===== config.mk =====
export PLATFORM = asap7
export DESIGN_NAME = sdram_init_gen
export DESIGN_NICKNAME = d
export VERILOG_FILES = /design/src/rtl/sdram_init_gen.sv
export SDC_FILE = /design/constraint.sdc
export NUM_CORES = 1
export LEC_CHECK = 0
export BUFFER_PORTS_ARGS = -buffer_cell BUFx3_ASAP7_75t_R
export CORE_ASPECT_RATIO = 1.1
export CORE_UTILIZATION = 30
export CORNER = BC
export CTS_CLUSTER_SIZE = 20
export DETAILED_ROUTE_END_ITERATION = 8
export SLEW_MARGIN = 20
export SYNTH_ARGS = -nofsm -noshare
export SYNTH_HDL_FRONTEND = slang
export SYNTH_SLANG_ARGS = --single-unit

===== constraint.sdc =====
# times in ps, capacitances in fF
create_clock -name sysclk -period 360 [get_ports sysclk]
set_input_delay 0 -clock sysclk [delete_from_list [all_inputs] [get_ports sysclk]]
set_output_delay 0 -clock sysclk [all_outputs]
set_load 0.5 [all_outputs]

===== src/rtl/sdram_init_gen.sv =====
// SDRAM power-up initialisation sequencer: wait, PRECHARGE ALL, N x AUTO REFRESH,
// MODE REGISTER SET, then signal completion. Supports re-init without the power-up wait.
module sdram_init_gen #(
    parameter int         CLK_FREQ_MHZ = 100,
    parameter int         POWERUP_US   = 200,
    parameter int         T_RP         = 2,
    parameter int         T_RFC        = 7,
    parameter int         T_MRD        = 2,
    parameter int         REF_NUM      = 2,
    parameter logic [2:0] CAS_LAT      = 3'd3,
    parameter logic [2:0] BURST_LEN    = 3'b010,
    parameter logic       BURST_TYPE   = 1'b0,
    parameter int         ADDR_W       = 13
) (
    input  logic              sysclk,
    input  logic              rst,
    input  logic              reinit_req,
    output logic [3:0]        cmd_reg,
    output logic [1:0]        sdram_ba,
    output logic [ADDR_W-1:0] sdram_addr,
    output logic              init_end_flag,
    output logic              busy
);

    localparam int POWERUP_CYC = CLK_FREQ_MHZ * POWERUP_US;
    localparam int PW          = $clog2(POWERUP_CYC + 1);

    localparam logic [3:0] CMD_NOP = 4'b0111;
    localparam logic [3:0] CMD_PRE = 4'b0010;
    localparam logic [3:0] CMD_REF = 4'b0001;
    localparam logic [3:0] CMD_MRS = 4'b0000;

    localparam logic [PW-1:0]     PWR_LAST = PW'(POWERUP_CYC);
    // Wait states last (tXX - 1) cycles, so their counters stop at tXX - 2.
    localparam logic [7:0]        TRP_LAST = 8'(T_RP - 2);
    localparam logic [7:0]        TRFC_LAST = 8'(T_RFC - 2);
    localparam logic [7:0]        TMRD_LAST = 8'(T_MRD - 2);
    localparam logic [3:0]        REF_LAST = 4'(REF_NUM);
    localparam logic [ADDR_W-1:0] ADDR_A10 = ADDR_W'(11'h400);
    localparam logic [ADDR_W-1:0] ADDR_MODE = ADDR_W'({3'b000, CAS_LAT, BURST_TYPE, BURST_LEN});

    typedef enum logic [2:0] {
        S_PWRUP = 3'd0,
        S_PRE   = 3'd1,
        S_TRP   = 3'd2,
        S_REF   = 3'd3,
        S_TRFC  = 3'd4,
        S_MRS   = 3'd5,
        S_TMRD  = 3'd6,
        S_DONE  = 3'd7
    } state_t;

    state_t            state_r, state_s;
    logic [PW-1:0]     pwr_cnt_r, pwr_cnt_s;
    logic [7:0]        dly_cnt_r, dly_cnt_s;
    logic [3:0]        ref_cnt_r, ref_cnt_s;
    logic [3:0]        cmd_s;
    logic [ADDR_W-1:0] addr_s;

    // Next-state, counter and next-output decode; outputs are registered from the next state.
    always_comb begin
        state_s   = state_r;
        pwr_cnt_s = pwr_cnt_r;
        dly_cnt_s = dly_cnt_r;
        ref_cnt_s = ref_cnt_r;
        case (state_r)
            S_PWRUP: begin
                if (pwr_cnt_r == PWR_LAST) begin
                    state_s = S_PRE;
                end else begin
                    pwr_cnt_s = pwr_cnt_r + PW'(1);
                end
            end
            S_PRE: begin
                dly_cnt_s = 8'd0;
                ref_cnt_s = 4'd0;
                state_s   = (T_RP == 1) ? S_REF : S_TRP;
            end
            S_TRP: begin
                if (dly_cnt_r == TRP_LAST) begin
                    dly_cnt_s = 8'd0;
                    state_s   = S_REF;
                end else begin
                    dly_cnt_s = dly_cnt_r + 8'd1;
                end
            end
            S_REF: begin
                dly_cnt_s = 8'd0;
                ref_cnt_s = ref_cnt_r + 4'd1;
                if (T_RFC != 1) begin
                    state_s = S_TRFC;
                end else if (ref_cnt_s == REF_LAST) begin
                    state_s = S_MRS;
                end else begin
                    state_s = S_REF;
                end
            end
            S_TRFC: begin
                if (dly_cnt_r == TRFC_LAST) begin
                    dly_cnt_s = 8'd0;
                    state_s   = (ref_cnt_r == REF_LAST) ? S_MRS : S_REF;
                end else begin
                    dly_cnt_s = dly_cnt_r + 8'd1;
                end
            end
            S_MRS: begin
                dly_cnt_s = 8'd0;
                state_s   = (T_MRD == 1) ? S_DONE : S_TMRD;
            end
            S_TMRD: begin
                if (dly_cnt_r == TMRD_LAST) begin
                    dly_cnt_s = 8'd0;
                    state_s   = S_DONE;
                end else begin
                    dly_cnt_s = dly_cnt_r + 8'd1;
                end
            end
            S_DONE: begin
                if (reinit_req) begin
                    state_s = S_PRE;
                end else begin
                    state_s = S_DONE;
                end
            end
            default: begin
                state_s   = S_PWRUP;
                pwr_cnt_s = '0;
                dly_cnt_s = 8'd0;
                ref_cnt_s = 4'd0;
            end
        endcase

        case (state_s)
            S_PRE:   cmd_s = CMD_PRE;
            S_REF:   cmd_s = CMD_REF;
            S_MRS:   cmd_s = CMD_MRS;
            default: cmd_s = CMD_NOP;
        endcase
        if (state_s == S_MRS) begin
            addr_s = ADDR_MODE;
        end else begin
            addr_s = ADDR_A10;
        end
    end

    // State, counters and registered outputs; rst overrides any reinit request.
    always_ff @(posedge sysclk) begin
        if (rst) begin
            state_r       <= S_PWRUP;
            pwr_cnt_r     <= '0;
            dly_cnt_r     <= 8'd0;
            ref_cnt_r     <= 4'd0;
            cmd_reg       <= CMD_NOP;
            sdram_addr    <= ADDR_A10;
            sdram_ba      <= 2'b00;
            init_end_flag <= 1'b0;
            busy          <= 1'b1;
        end else begin
            state_r       <= state_s;
            pwr_cnt_r     <= pwr_cnt_s;
            dly_cnt_r     <= dly_cnt_s;
            ref_cnt_r     <= ref_cnt_s;
            cmd_reg       <= cmd_s;
            sdram_addr    <= addr_s;
            sdram_ba      <= 2'b00;
            init_end_flag <= (state_s == S_DONE);
            busy          <= (state_s != S_DONE);
        end
    end

endmodule


Yosys cells after proc, flatten, opt, wreduce, memory -nomap -nowiden:

Index checks and enable logic that the tools add are counted.

* input port bits: 3
* output and inout port bits: 21
* bits in registers: 49

* $add $sub $neg: 3
* multiplexer cells: 13
* bitwise gates (word level): 1
* equal/unequal tests: 15
* reductions and logical operators: 7

Operator list (number)
* $pmux 3 s8: 1
* $pmux 8 s3: 1
* $eq 3x3->1 const B: 6
* $mux 3: 6
* $mux 8: 2
* $add 15x1->15 const B: 1
* $eq 15x15->1 const B: 1
* $mux 11: 1
* $eq 3x2->1 const B: 3
* $pmux 3 s3: 1
* $add 8x1->8 const B: 1
* $eq 8x3->1 const B: 1
* $logic_not 8->1: 1
* $pmux 4 s2: 1
* $eq 3x1->1 const B: 2
* $add 4x1->4 const B: 1
* $eq 4x2->1 const B: 1
* $logic_not 3->1: 1
* $ne 3x3->1 const B: 1
* $reduce_bool 3->1: 1
* $reduce_or 3->1: 1
* $reduce_and 2->1: 1
* $reduce_bool 2->1: 1
* $reduce_or 2->1: 1
* $not 1->1: 1

Depth between registers and ports, before layout:

Gate-level depths: netlist (run 1).

* word-level depth: 6
* mapped depth: 7
* depth with buffers taken out: 5

Least setup slack after synthesis (run 1):

No wires, ideal clock.

* path type: reg-to-reg
* start: register pwr_cnt_r[0]
* end: register pwr_cnt_r[8]
* slack: 158.3 ps
* data required time: 345.0 ps
* data arrival time: 186.7 ps
* cell stages (with the launch flop): 7
* cell sequence: DFFHQNx1 > OR2x2 > OR4x2 > BUFx6f > OR3x4 > XOR2x2 > AND2x2

* longest elaborated chain between the ends: 3
* elaborated cells on any way between the ends: 4
* classes of those cells: 1 x add/sub; 1 x eq/ne; 1 x bitwise; 1 x reduce/logical

Ends and longest elaborated chain
* start, declared: RTL line 54 `logic [PW-1:0] pwr_cnt_r, pwr_cnt_s;`
* start signal, assigned: RTL line 160 `pwr_cnt_r <= pwr_cnt_s;`
* parallel branches: the longest is 3 deep, another holds $add 15x1->15

Parallel ways; which one is timed is not known.
A chain may end at the register's enable or synchronous reset.

Worst setup path in the final report (run 1):

* start: register state_r[2]
* end: register pwr_cnt_r[8]

* longest elaborated chain between the ends: 2

Ends and longest elaborated chain
* start, declared: RTL line 53 `state_t state_r, state_s;`
* start signal, assigned: RTL line 159 `state_r <= state_s;`
* $logic_not 3->1: RTL line 66 `case (state_r)`
* $reduce_and 2->1 (no source line)

Every way passes these cells.

==> qor_table.md, run 1 <==
| Metric | Reported | Unit |
|---|---|---|
| Cell Chain, Critical Path | INVx2, OR4x2, OR3x4, XOR2x2, AND2x2 | - |
| Number of max-cap violations | 0 | - |
| Total of flip-flops plus latches after synthesis | 37 | - |
| Die outline width | 11.2 | microns |
| Routability congestion estimate from global placement | 0.524 | - |
| Detailed-route wire length per cell | 1.38 | microns |
| Post-route DRC violation count | 0 | - |
| Hold Slack | 3.48 | ps |
| Port Buf Inserts | 11 | - |
| Sequential element share of the synthesized area | 38.3 | % |
| Highest Signal Layer | M5 | - |
| Wire length of the first global-routing pass | 715 | microns |
| Synthesized area | 28.2 | sq um |
| Max IR drop VDD | 2.83 | mV |
| Hold Crit Class | input port to flip-flop | - |
| Via density per instance | 5.65 | - |
| Standard cell area after detailed placement | 29.9 | sq um |
| Leading registers by flop count | pwr_cnt_r x15, dly_cnt_r x8, ref_cnt_r x4 | - |
| Largest family of logic cells by synthesized area | simple AND/OR/NAND/NOR gates | - |
| Synthesis-to-finish area growth | 11.0 | % |
| Cell with the largest stage delay on the worst path | DFFHQNx1_ASAP7_75t_R | - |
| Most frequent cells after synthesis | DFFHQNx1_ASAP7_75t_R (37), INVx1_ASAP7_75t_R (20), BUFx2_ASAP7_75t_R (19) | - |
| Leading post-synthesis cells by cell area | DFFHQNx1_ASAP7_75t_R (38%), XOR2x2_ASAP7_75t_R (5.1%), AND2x2_ASAP7_75t_R (5.0%), BUFx2_ASAP7_75t_R (4.9%), AND3x1_ASAP7_75t_R (3.4%) | - |
| WL M2 | 174 | microns |
| CTS Root Cell | BUFx2_ASAP7_75t_R | - |
| Arr. time, crit path | 276 | ps |
| Fraction of synthesized cell area taken by the top area cell type | 38.3 | % |
| Most instantiated library cell after synthesis | DFFHQNx1_ASAP7_75t_R | - |
| Vias in the first global route | 1669 | - |
| Routed M3 length | 206 | microns |
| Dpl cells | 289 | - |
| Overall die height | 12.2 | microns |
| Power per Cell Area | 10600 | nW/um^2 |
| Initial cell density of the core | 30.7 | % |
| RSZ-0062 raised after global routing | false | - |
| Total Power Consumption | 0.000332 | W |
| Number of hold-slack violations in the final timing report | 0 | - |
| NumNets Final | 231 | - |
| Cell leakage power | 19.7 | nW |
| Largest driver fanout on the critical path | 18 | - |
| Clock buffer count from CTS | 5 | - |
| Post-synthesis xor/xnor area fraction | 7.50 | % |
| Arithmetic-cell share of the synthesized area counting full adders, half adders and majority gates | 0 | % |
| Number of vias after detailed routing | 1713 | - |
| Run status | complete, no violations | - |
| Achievable Freq | 4100 | MHz |
| Compound-gate portion of the synthesized area | 12.2 | % |
| Post-route setup TNS | 0 | ps |
| Most used DFF post-synth | DFFHQNx1_ASAP7_75t_R | - |
| CTS clock-pin slew for the worst setup and hold paths | 28 | ps |
| Pin count of the biggest net entering global routing | 20 | - |
| Number of nets with antenna violations after routing | 0 | - |
| Cells after Synth | 216 | - |
| Cell Count, Final, Fillers Out | 303 | - |
| Ratio of final minimum period to clock period | 67.8 | % |
| Number of instances resized during post-cts repair | 0 | - |
| Setup CP Type | flip-flop to flip-flop | - |
| Pins Over Slew Limit | 0 | - |
| Post-route design area | 31.3 | sq um |
| H-tree depth | 2 | - |
| Area of the die | 137 | sq um |
| Antenna fix cells | 0 | - |
| Unique masters post-synth | 36 | - |
| Post-synthesis share of cell area spent on and, or, nand and nor gates | 31.7 | % |
| Clock latency on the worst-skew pair | 40 | ps |
| Slowest Stage Delay on Critical Path | 87 | ps |
| Overall overflow remaining after global route | 0 | - |
| Clock period minus final worst setup slack | 244 | ps |
| Sink count of the clock tree | 37 | - |
| Top cell type by total area after synthesis | DFFHQNx1_ASAP7_75t_R | - |
| Worst Clk Skew | 3.98 | ps |
| HPWL reported at the end of detailed placement | 299 | microns |
| Top register by number of flip-flops | pwr_cnt_r | - |
| Crit path required time | 392 | ps |
| Startpoint class of the critical path | flip-flop | - |
| Worst slew margin | 64.7 | % |
| Detailed-routing iteration count for the pre-antenna-repair pass | 2 | - |
| Total of warnings raised by yosys | 1 | - |
| DRT iter0 DRCs | 38 | - |
| Worst-Margin Slew | 113 | ps |
| TritonCTS clock tree | built | - |
| Placement Rows | 37 | - |
| Synth async-reset ratio | 0 | % |
| Sum of routed wire length over all layers | 417 | microns |
| Routed wire length on M4 | 24 | microns |
| Number of flip-flops in the largest register | 15 | - |
| Clk buf depth | 2 | - |
| Fraction of final layout cells sized beyond drive strength 1 | 35.4 | % |
| I/O pin cnt | 24 | - |
| Crit end category | flip-flop | - |
| Std-Cell Core Area | 91.7 | sq um |
| Final setup viols | 0 | - |
| Overall routing resource usage | 3.95 | % |
| Syn avg cell area | 0.131 | sq um |
-- placed cells by master (no fill, tap or decap), drive strengths merged, types with 7 or more instances in the layout --
cell type	instances
BUF	24
OAI21	8
AND4	8
AND3	12
OR3	14
NAND2	8
DFFHQN	37
TIELO	12
OR4	7
XOR2	9
AND2	16
INV	22
OR2	10
-- routing by layer --
| metal | vias up | GRT usage, % |
|---|---|---|
| M7 | - | 0 |
| M6 | 0 | 0 |
| M5 | 0 | 1.24 |
| M4 | 20 | 1.73 |
| M3 | 52 | 7.68 |
| M2 | 913 | 8.70 |
| M1 | 728 | - |
-- where the power goes --
part | leakage [nW] | internal (W) | switching [W]
clock | 0.810 | 0.0000638 | 0.0000563
combinational | 13.0 | 0.0000221 | 0.0000181
sequential | 5.89 | 0.000163 | 0.00000932
-- kinds of logic after synthesis --
| kind of cell | Yosys count |
|---|---|
| buffers and inverters | 44 |
| XOR/XNOR | 13 |
| AO/OA/AOI/OAI | 30 |
| AND/OR/NAND/NOR | 91 |
| other | 1 |
| flip-flops | 37 |
-- worst max-delay path: cells and delay by family (launching register included) --
family	cells	cell delay, ps
xor gates and xnor gates	1	25
and+or+nand+nor	3	100
buffers and inverters	1	19
DFF	1	87
-- worst paths after layout --
check	startpoint	endpoint	slack [ps]	cells after the start
setup reg to reg	state_r[2]	pwr_cnt_r[8]	116	5
hold / removal	reinit_req	state_r[1]	3	5
setup / recovery	state_r[2]	pwr_cnt_r[8]	116	5
hold reg to reg	dly_cnt_r[4]	dly_cnt_r[4]	49	2
-- layout make-up --
cell class / instances / area [sq um]
sequential: 37 / 10.8
inverter: 21 / 0.933
multi-input combinational: 134 / 14.5
clock inverter: 1 / 0.0729
clock buffer: 7 / 0.919
timing repair buffer: 17 / 1.40
tap: 74 / 2.16
tie: 12 / 0.525
fill: 459 / 60.4
-- what timing repair did --
| item | CTS | global route |
|---|---|---|
| hold buffers | 6 | 0 |
| setup buffers | 0 | 0 |
| endpoints found under the setup margin | 0 | 0 |
| hold endpoints to repair | 10 | 0 |
-- metrics by stage --
step	setup slack [ps]	util, %
after floorplan	158	-
after global placement	120	32.6
after detailed placement	118	32.6
after CTS	119	34.1
after global routing	112	34.1
final	116	34.1
Note: power is estimated with default switching activity, not from simulation.
==> run 2: changes to the inputs <==
Clock period 360 ps to 220 ps, I/O delays scaled along.
==> run 2 against run 1 <==
  * Die area unchanged
  * Critical path type unchanged
  * Critical path depth unchanged
  * Utilization increased by 0.57 points
  * Highest routed layer unchanged
  * Largest cell class unchanged
  * Global-route usage about the same
  * Routed wire length increased by 0.96%
  * Combinational power increased by 100%
==> qor_table.md, run 2 (same netlist as run 1, synthesis figures left out) <==
| Metric | Reported | Unit |
|---|---|---|
| DRT iter0 DRCs | 51 | - |
| Port Buf Inserts | 11 | - |
| Clock buffer count from CTS | 5 | - |
| Via density per instance | 5.64 | - |
| Worst slew margin | 83.1 | % |
| M2 demand-to-capacity share in global routing | 9.03 | % |
| Run status | complete, no violations | - |
| Overall die height | 12.2 | microns |
| Area of the die | 137 | sq um |
| Global Route M4 Usage | 1.73 | % |
| Critical path capture point | pwr_cnt_r[9] | - |
| Layer with the highest usage | M2 | - |
| Quantity of hold-fixing buffers added after cts | 6 | - |
| Reg-to-Reg End | pwr_cnt_r[9] | - |
| Family with the most delay on the worst path | simple AND/OR/NAND/NOR gates | - |
| Power per Cell Area | 15300 | nW/um^2 |
| Max IR drop VDD | 3.46 | mV |
| Pin count of the biggest net entering global routing | 19 | - |
| Internal Pwr Total | 0.000357 | W |
| I/O pin cnt | 24 | - |
| Post-CTS setup buffer count | 0 | - |
| Cell Chain, Critical Path | NAND2x2, OR4x2, OR3x4, XOR2x2, AND2x2 | - |
| Commonest cells after routing, fill and taps aside | DFFHQNx1_ASAP7_75t_R (37), INVx1_ASAP7_75t_R (20), BUFx3_ASAP7_75t_R (20), AND2x2_ASAP7_75t_R (16), BUFx2_ASAP7_75t_R (14) | - |
| TritonCTS clock tree | built | - |
| CTS Root Cell | BUFx2_ASAP7_75t_R | - |
| Cell with the largest stage delay on the worst path | DFFHQNx1_ASAP7_75t_R | - |
| Crit end category | flip-flop | - |
| Share of power burned in registers | 56.3 | % |
| Worst-Margin Slew | 54.2 | ps |
| Leading registers by flop count | pwr_cnt_r x15, dly_cnt_r x8, ref_cnt_r x4 | - |
| Cell leakage power | 20.7 | nW |
| Critical path origin | state_r[1] | - |
| Initial cell density of the core | 30.7 | % |
| Pins Over Slew Limit | 0 | - |
| Number of flip-flops in the largest register | 15 | - |
| Clock latency on the worst-skew pair | 39 | ps |
| Post-route design area | 31.8 | sq um |
| Clock period minus final worst setup slack | 207 | ps |
| Final core utilization | 34.7 | % |
| Detailed-routing iteration count for the pre-antenna-repair pass | 2 | - |
| H-tree depth | 2 | - |
| Crit path required time | 251 | ps |
| Wire length of the first global-routing pass | 719 | microns |
| Clock power frac | 26.8 | % |
| Die outline width | 11.2 | microns |
| Number of instances resized during post-cts repair | 0 | - |
| Number of gates on the worst path with buffers counted | 5 | - |
| Detailed-route wire length per cell | 1.35 | microns |
| Worst reg-to-reg setup slack | 13 | ps |
| Largest driver fanout on the critical path | 11 | - |
| HPWL reported at the end of detailed placement | 308 | microns |
| Number of vias after detailed routing | 1765 | - |
| Routability congestion estimate from global placement | 0.542 | - |
| Achievable Freq | 4830 | MHz |
| RSZ-0062 raised after global routing | false | - |
| Top register by number of flip-flops | pwr_cnt_r | - |
| Hold Slack | 5.17 | ps |
| Number of hold-slack violations in the final timing report | 0 | - |
| Overall overflow remaining after global route | 0 | - |
| Worst reg2reg path startpoint | state_r[1] | - |
| Fraction of final layout cells sized beyond drive strength 1 | 38.1 | % |
| Switching Share | 26.6 | % |
| NumNets Final | 241 | - |
| Synthesis-to-finish area growth | 12.8 | % |
| Dpl cells | 299 | - |
| Arr. time, crit path | 238 | ps |
| Sink count of the clock tree | 37 | - |
| Number of buffers and inverters on the critical path | 0 | - |
| Post-route DRC violation count | 0 | - |
| Worst Clk Skew | 3.16 | ps |
| Hold Crit Class | input port to flip-flop | - |
| Clk buf depth | 2 | - |
| CTS clock-pin slew for the worst setup and hold paths | 24 | ps |
| Logic depth of the worst register-to-register path | 5 | - |
| Setup CP Type | flip-flop to flip-flop | - |
| Share of power burned in combinational logic | 16.9 | % |
| Final setup viols | 0 | - |
| Switching component of the power | 0.000129 | W |
| Fillers | 452 | - |
| Number of max-cap violations | 0 | - |
| Cell Count, Final, Fillers Out | 313 | - |
| Antenna fix cells | 0 | - |
| Most common library cell in the layout ignoring fill and taps | DFFHQNx1_ASAP7_75t_R | - |
| Standard cell area after detailed placement | 30.8 | sq um |
| Placement Rows | 37 | - |
| Vias in the first global route | 1690 | - |
| Number of nets with antenna violations after routing | 0 | - |
| Std-Cell Core Area | 91.7 | sq um |
| Overall routing resource usage | 3.92 | % |
| Ratio of final minimum period to clock period | 94.1 | % |
| Global Route M3 Usage | 7.41 | % |
| Startpoint class of the critical path | flip-flop | - |
| Slowest Stage Delay on Critical Path | 61 | ps |
| Sum of routed wire length over all layers | 421 | microns |
| Post-route setup TNS | 0 | ps |
run 2: stage by stage:
step	total power, W	worst slack, ps
after global placement	0.000364	15.1
final	0.000486	12.9
after detailed placement	0.000364	12.1
after global routing	0.000502	9.43
after floorplan	0.000355	18.3
after CTS	0.000489	14.0
run 2: layout make-up:
cell class / instances / area, sq um / area share (%)
Tap cell: 74 / 2.16 / 6.78
Multi-Input combinational cell: 134 / 14.5 / 45.6
Clock buffer: 8 / 0.583 / 1.83
Timing Repair Buffer: 27 / 2.33 / 7.33
Inverter: 21 / 0.933 / 2.93
Sequential cell: 37 / 10.8 / 33.9
Tie cell: 12 / 0.525 / 1.65
run 2: how the worst min path moves through the flow:
| stage | endpoint | slack (ps) | cells after the start | from |
|---|---|---|---|---|
| CTS | init_end_flag | 5 | 5 | reinit_req |
| finish | init_end_flag | 5 | 5 | reinit_req |
| detailed placement | ref_cnt_r[2] | 12 | 2 | rst |
| global placement | ref_cnt_r[2] | 12 | 2 | rst |
| global route | init_end_flag | 6 | 5 | reinit_req |
| floorplan | init_end_flag | 12 | 2 | reinit_req |
run 2: tightest hold or removal path: cells and delay by family:
family                 cells  cell delay (ps)
buffers and inverters      3               34
AOI/OAI and AO/OA          1               15
and+or+nand+nor            1                7
run 2: power groups by stage:
stage	Combinational (W)	Clock (W)	Sequential, W
2_1_floorplan	0.0000725	0	0.000283
3_3_place_gp	0.0000795	0	0.000284
3_5_place_dp	0.0000796	0	0.000284
4_1_cts	0.0000820	0.000133	0.000274
5_1_grt	0.0000863	0.000141	0.000274
6_report	0.0000820	0.000130	0.000274
run 2: routing by layer:
layer	wire [microns]	part of all wire, %
M2	180	43
M3	199	47
M4	29	6.9
M5	12	2.9
M6	0	0
M7	0	0
==> run 3: changes to the inputs <==
--- a/config.mk
+++ b/config.mk
@@ -12,4 +12,5 @@
 export CTS_CLUSTER_SIZE = 20
 export DETAILED_ROUTE_END_ITERATION = 8
+export SKIP_LAST_GASP = 1
 export SLEW_MARGIN = 20
 export SYNTH_ARGS = -nofsm -noshare
==> constraint.sdc (replaced) <==
# times in ps, capacitances in fF
create_clock -name sysclk -period 220 [get_ports sysclk]
set_input_delay 33 -clock sysclk [delete_from_list [all_inputs] [get_ports sysclk]]
set_output_delay 33 -clock sysclk [all_outputs]
set_load 1 [all_outputs]
==> run 3 against run 2 <==
  * Utilization fell by 0.48 points
  * Clock skew decreased by 0.12 ps
  * Routed wire length decreased by 1.9%
  * Die area is the same
  * Setup slack lost 0.098 ps
  * Combinational power shrank 1%
  * First-iteration DRC count down 39%
  * Clock power is essentially flat
  * Non-clock buffer count shrank 6
  * Final area down 1.4%
  * Sequential power about the same
  * Fmax barely moved
  * Critical endpoint unchanged
  * Highest routed layer unchanged
==> qor_table.md, run 3 (same netlist as run 1, synthesis figures left out) <==
| Metric | Reported | Unit |
|---|---|---|
| Share of power burned in combinational logic | 16.7 | % |
| Std-Cell Core Area | 91.7 | sq um |
| DRT iter0 DRCs | 31 | - |
| Startpoint class of the critical path | flip-flop | - |
| Achievable Freq | 4830 | MHz |
| Cell Chain, Critical Path | NAND2x2, OR4x2, OR3x4, XOR2x2, AND2x2 | - |
| Post-route setup TNS | 0 | ps |
| Hold Crit Class | input port to flip-flop | - |
| Number of buffers and inverters on the critical path | 0 | - |
| Detailed-routing iteration count for the pre-antenna-repair pass | 2 | - |
| Sum of routed wire length over all layers | 413 | microns |
| Overall die height | 12.2 | microns |
| Number of flip-flops in the largest register | 15 | - |
| Max IR drop VDD | 3.46 | mV |
| Number of nets with antenna violations after routing | 0 | - |
| Dpl cells | 299 | - |
| Clock buffer count from CTS | 5 | - |
| HPWL reported at the end of detailed placement | 308 | microns |
| Crit path required time | 251 | ps |
| Antenna fix cells | 0 | - |
| Worst slew margin | 83.1 | % |
| Internal Pwr Total | 0.000355 | W |
| H-tree depth | 2 | - |
| Worst Clk Skew | 3.04 | ps |
| Final setup viols | 0 | - |
| CTS clock-pin slew for the worst setup and hold paths | 24 | ps |
| Largest driver fanout on the critical path | 11 | - |
| Number of vias after detailed routing | 1741 | - |
| Synthesis-to-finish area growth | 11.3 | % |
| Switching Share | 26.8 | % |
| Clock latency on the worst-skew pair | 38 | ps |
| Pins Over Slew Limit | 0 | - |
| NumNets Final | 235 | - |
| Clock power frac | 26.9 | % |
| TritonCTS clock tree | built | - |
| Fraction of final layout cells sized beyond drive strength 1 | 36.5 | % |
| Standard cell area after detailed placement | 30.8 | sq um |
| Post-CTS setup buffer count | 0 | - |
| Power per Cell Area | 15500 | nW/um^2 |
| Detailed-route wire length per cell | 1.35 | microns |
| Slowest Stage Delay on Critical Path | 61 | ps |
| Overall routing resource usage | 3.83 | % |
| Setup CP Type | flip-flop to flip-flop | - |
| Pin count of the biggest net entering global routing | 19 | - |
| RSZ-0062 raised after global routing | false | - |
| Switching component of the power | 0.000130 | W |
| Cell leakage power | 20.4 | nW |
| Share of power burned in registers | 56.4 | % |
| Placement Rows | 37 | - |
| Sink count of the clock tree | 37 | - |
| Cell with the largest stage delay on the worst path | DFFHQNx1_ASAP7_75t_R | - |
| Clock period minus final worst setup slack | 207 | ps |
| Clk buf depth | 2 | - |
| CTS Root Cell | BUFx2_ASAP7_75t_R | - |
| I/O pin cnt | 24 | - |
| Ratio of final minimum period to clock period | 94.2 | % |
| Crit end category | flip-flop | - |
| Port Buf Inserts | 11 | - |
| Final core utilization | 34.2 | % |
| Commonest cells after routing, fill and taps aside | DFFHQNx1_ASAP7_75t_R (37), INVx1_ASAP7_75t_R (20), BUFx3_ASAP7_75t_R (20), AND2x2_ASAP7_75t_R (16), TIELOx1_ASAP7_75t_R (12) | - |
| Routability congestion estimate from global placement | 0.542 | - |
| Run status | complete, no violations | - |
| Via density per instance | 5.67 | - |
| Arr. time, crit path | 238 | ps |
| Cell Count, Final, Fillers Out | 307 | - |
| Post-route DRC violation count | 0 | - |
| Vias in the first global route | 1649 | - |
| Die outline width | 11.2 | microns |
| Family with the most delay on the worst path | simple AND/OR/NAND/NOR gates | - |
| Number of instances resized during post-cts repair | 0 | - |
| Initial cell density of the core | 30.7 | % |
| Quantity of hold-fixing buffers added after cts | 0 | - |
| Post-route design area | 31.4 | sq um |
| Most common library cell in the layout ignoring fill and taps | DFFHQNx1_ASAP7_75t_R | - |
| Wire length of the first global-routing pass | 701 | microns |
| Number of max-cap violations | 0 | - |
| Area of the die | 137 | sq um |
| Number of hold-slack violations in the final timing report | 0 | - |
| Worst-Margin Slew | 54.2 | ps |
| Overall overflow remaining after global route | 0 | - |
| Leading registers by flop count | pwr_cnt_r x15, dly_cnt_r x8, ref_cnt_r x4 | - |
| Fillers | 447 | - |
| Top register by number of flip-flops | pwr_cnt_r | - |
run 3: cell type report:
class	instances	area, sq um	area share (%)
clock buffer	8	0.583	1.86
inverter	21	0.933	2.97
multi-input combinational	134	14.5	46.2
sequential	37	10.8	34.4
tap	74	2.16	6.88
tie	12	0.525	1.67
timing repair buffer	21	1.90	6.04
run 3: final timing paths:
kind	start	endpoint	slack, ps	cells past startpoint
hold / removal	rst	ref_cnt_r[2]	2	2
setup reg to reg	state_r[1]	pwr_cnt_r[9]	13	5
hold reg to reg	pwr_cnt_r[2]	pwr_cnt_r[2]	49	2
setup / recovery	state_r[1]	pwr_cnt_r[9]	13	5
run 3: through the flow:
step / power [W] / setup slack [ps] / hold WS (ps)
2_1_floorplan: 0.000357 / 18.3 / 44.8
3_3_place_gp: 0.000365 / 15.1 / 44.9
3_5_place_dp: 0.000365 / 12.1 / 45.1
4_1_cts: 0.000488 / 14.0 / 1.40
5_1_grt: 0.000501 / 9.43 / 0.268
6_report: 0.000485 / 12.8 / 2.22
run 3: power groups by stage:
stage | clock network [W] | logic, W | registers (W)
6_report | 0.000130 | 0.0000811 | 0.000274
2_1_floorplan | 0 | 0.0000737 | 0.000283
5_1_grt | 0.000141 | 0.0000852 | 0.000274
3_5_place_dp | 0 | 0.0000807 | 0.000284
4_1_cts | 0.000133 | 0.0000811 | 0.000274
3_3_place_gp | 0 | 0.0000806 | 0.000284
run 3: layer usage:
layer  up-vias  global-route usage (%)  routed length (microns)
M1         736                       -                        -
M2         921                    8.86                      178
M3          63                    7.10                      191
M4          21                    1.71                       29
M5           0                    1.15                       13
M6           0                       0                        0
M7           -                       0                        0
run 3: worst reg2reg max path: stages, from the launching register on:
cell,delay (ps)
DFFHQNx1_ASAP7_75t_R,61
NAND2x2_ASAP7_75t_R,12
OR4x2_ASAP7_75t_R,47
OR3x4_ASAP7_75t_R,41
XOR2x2_ASAP7_75t_R,25
AND2x2_ASAP7_75t_R,14
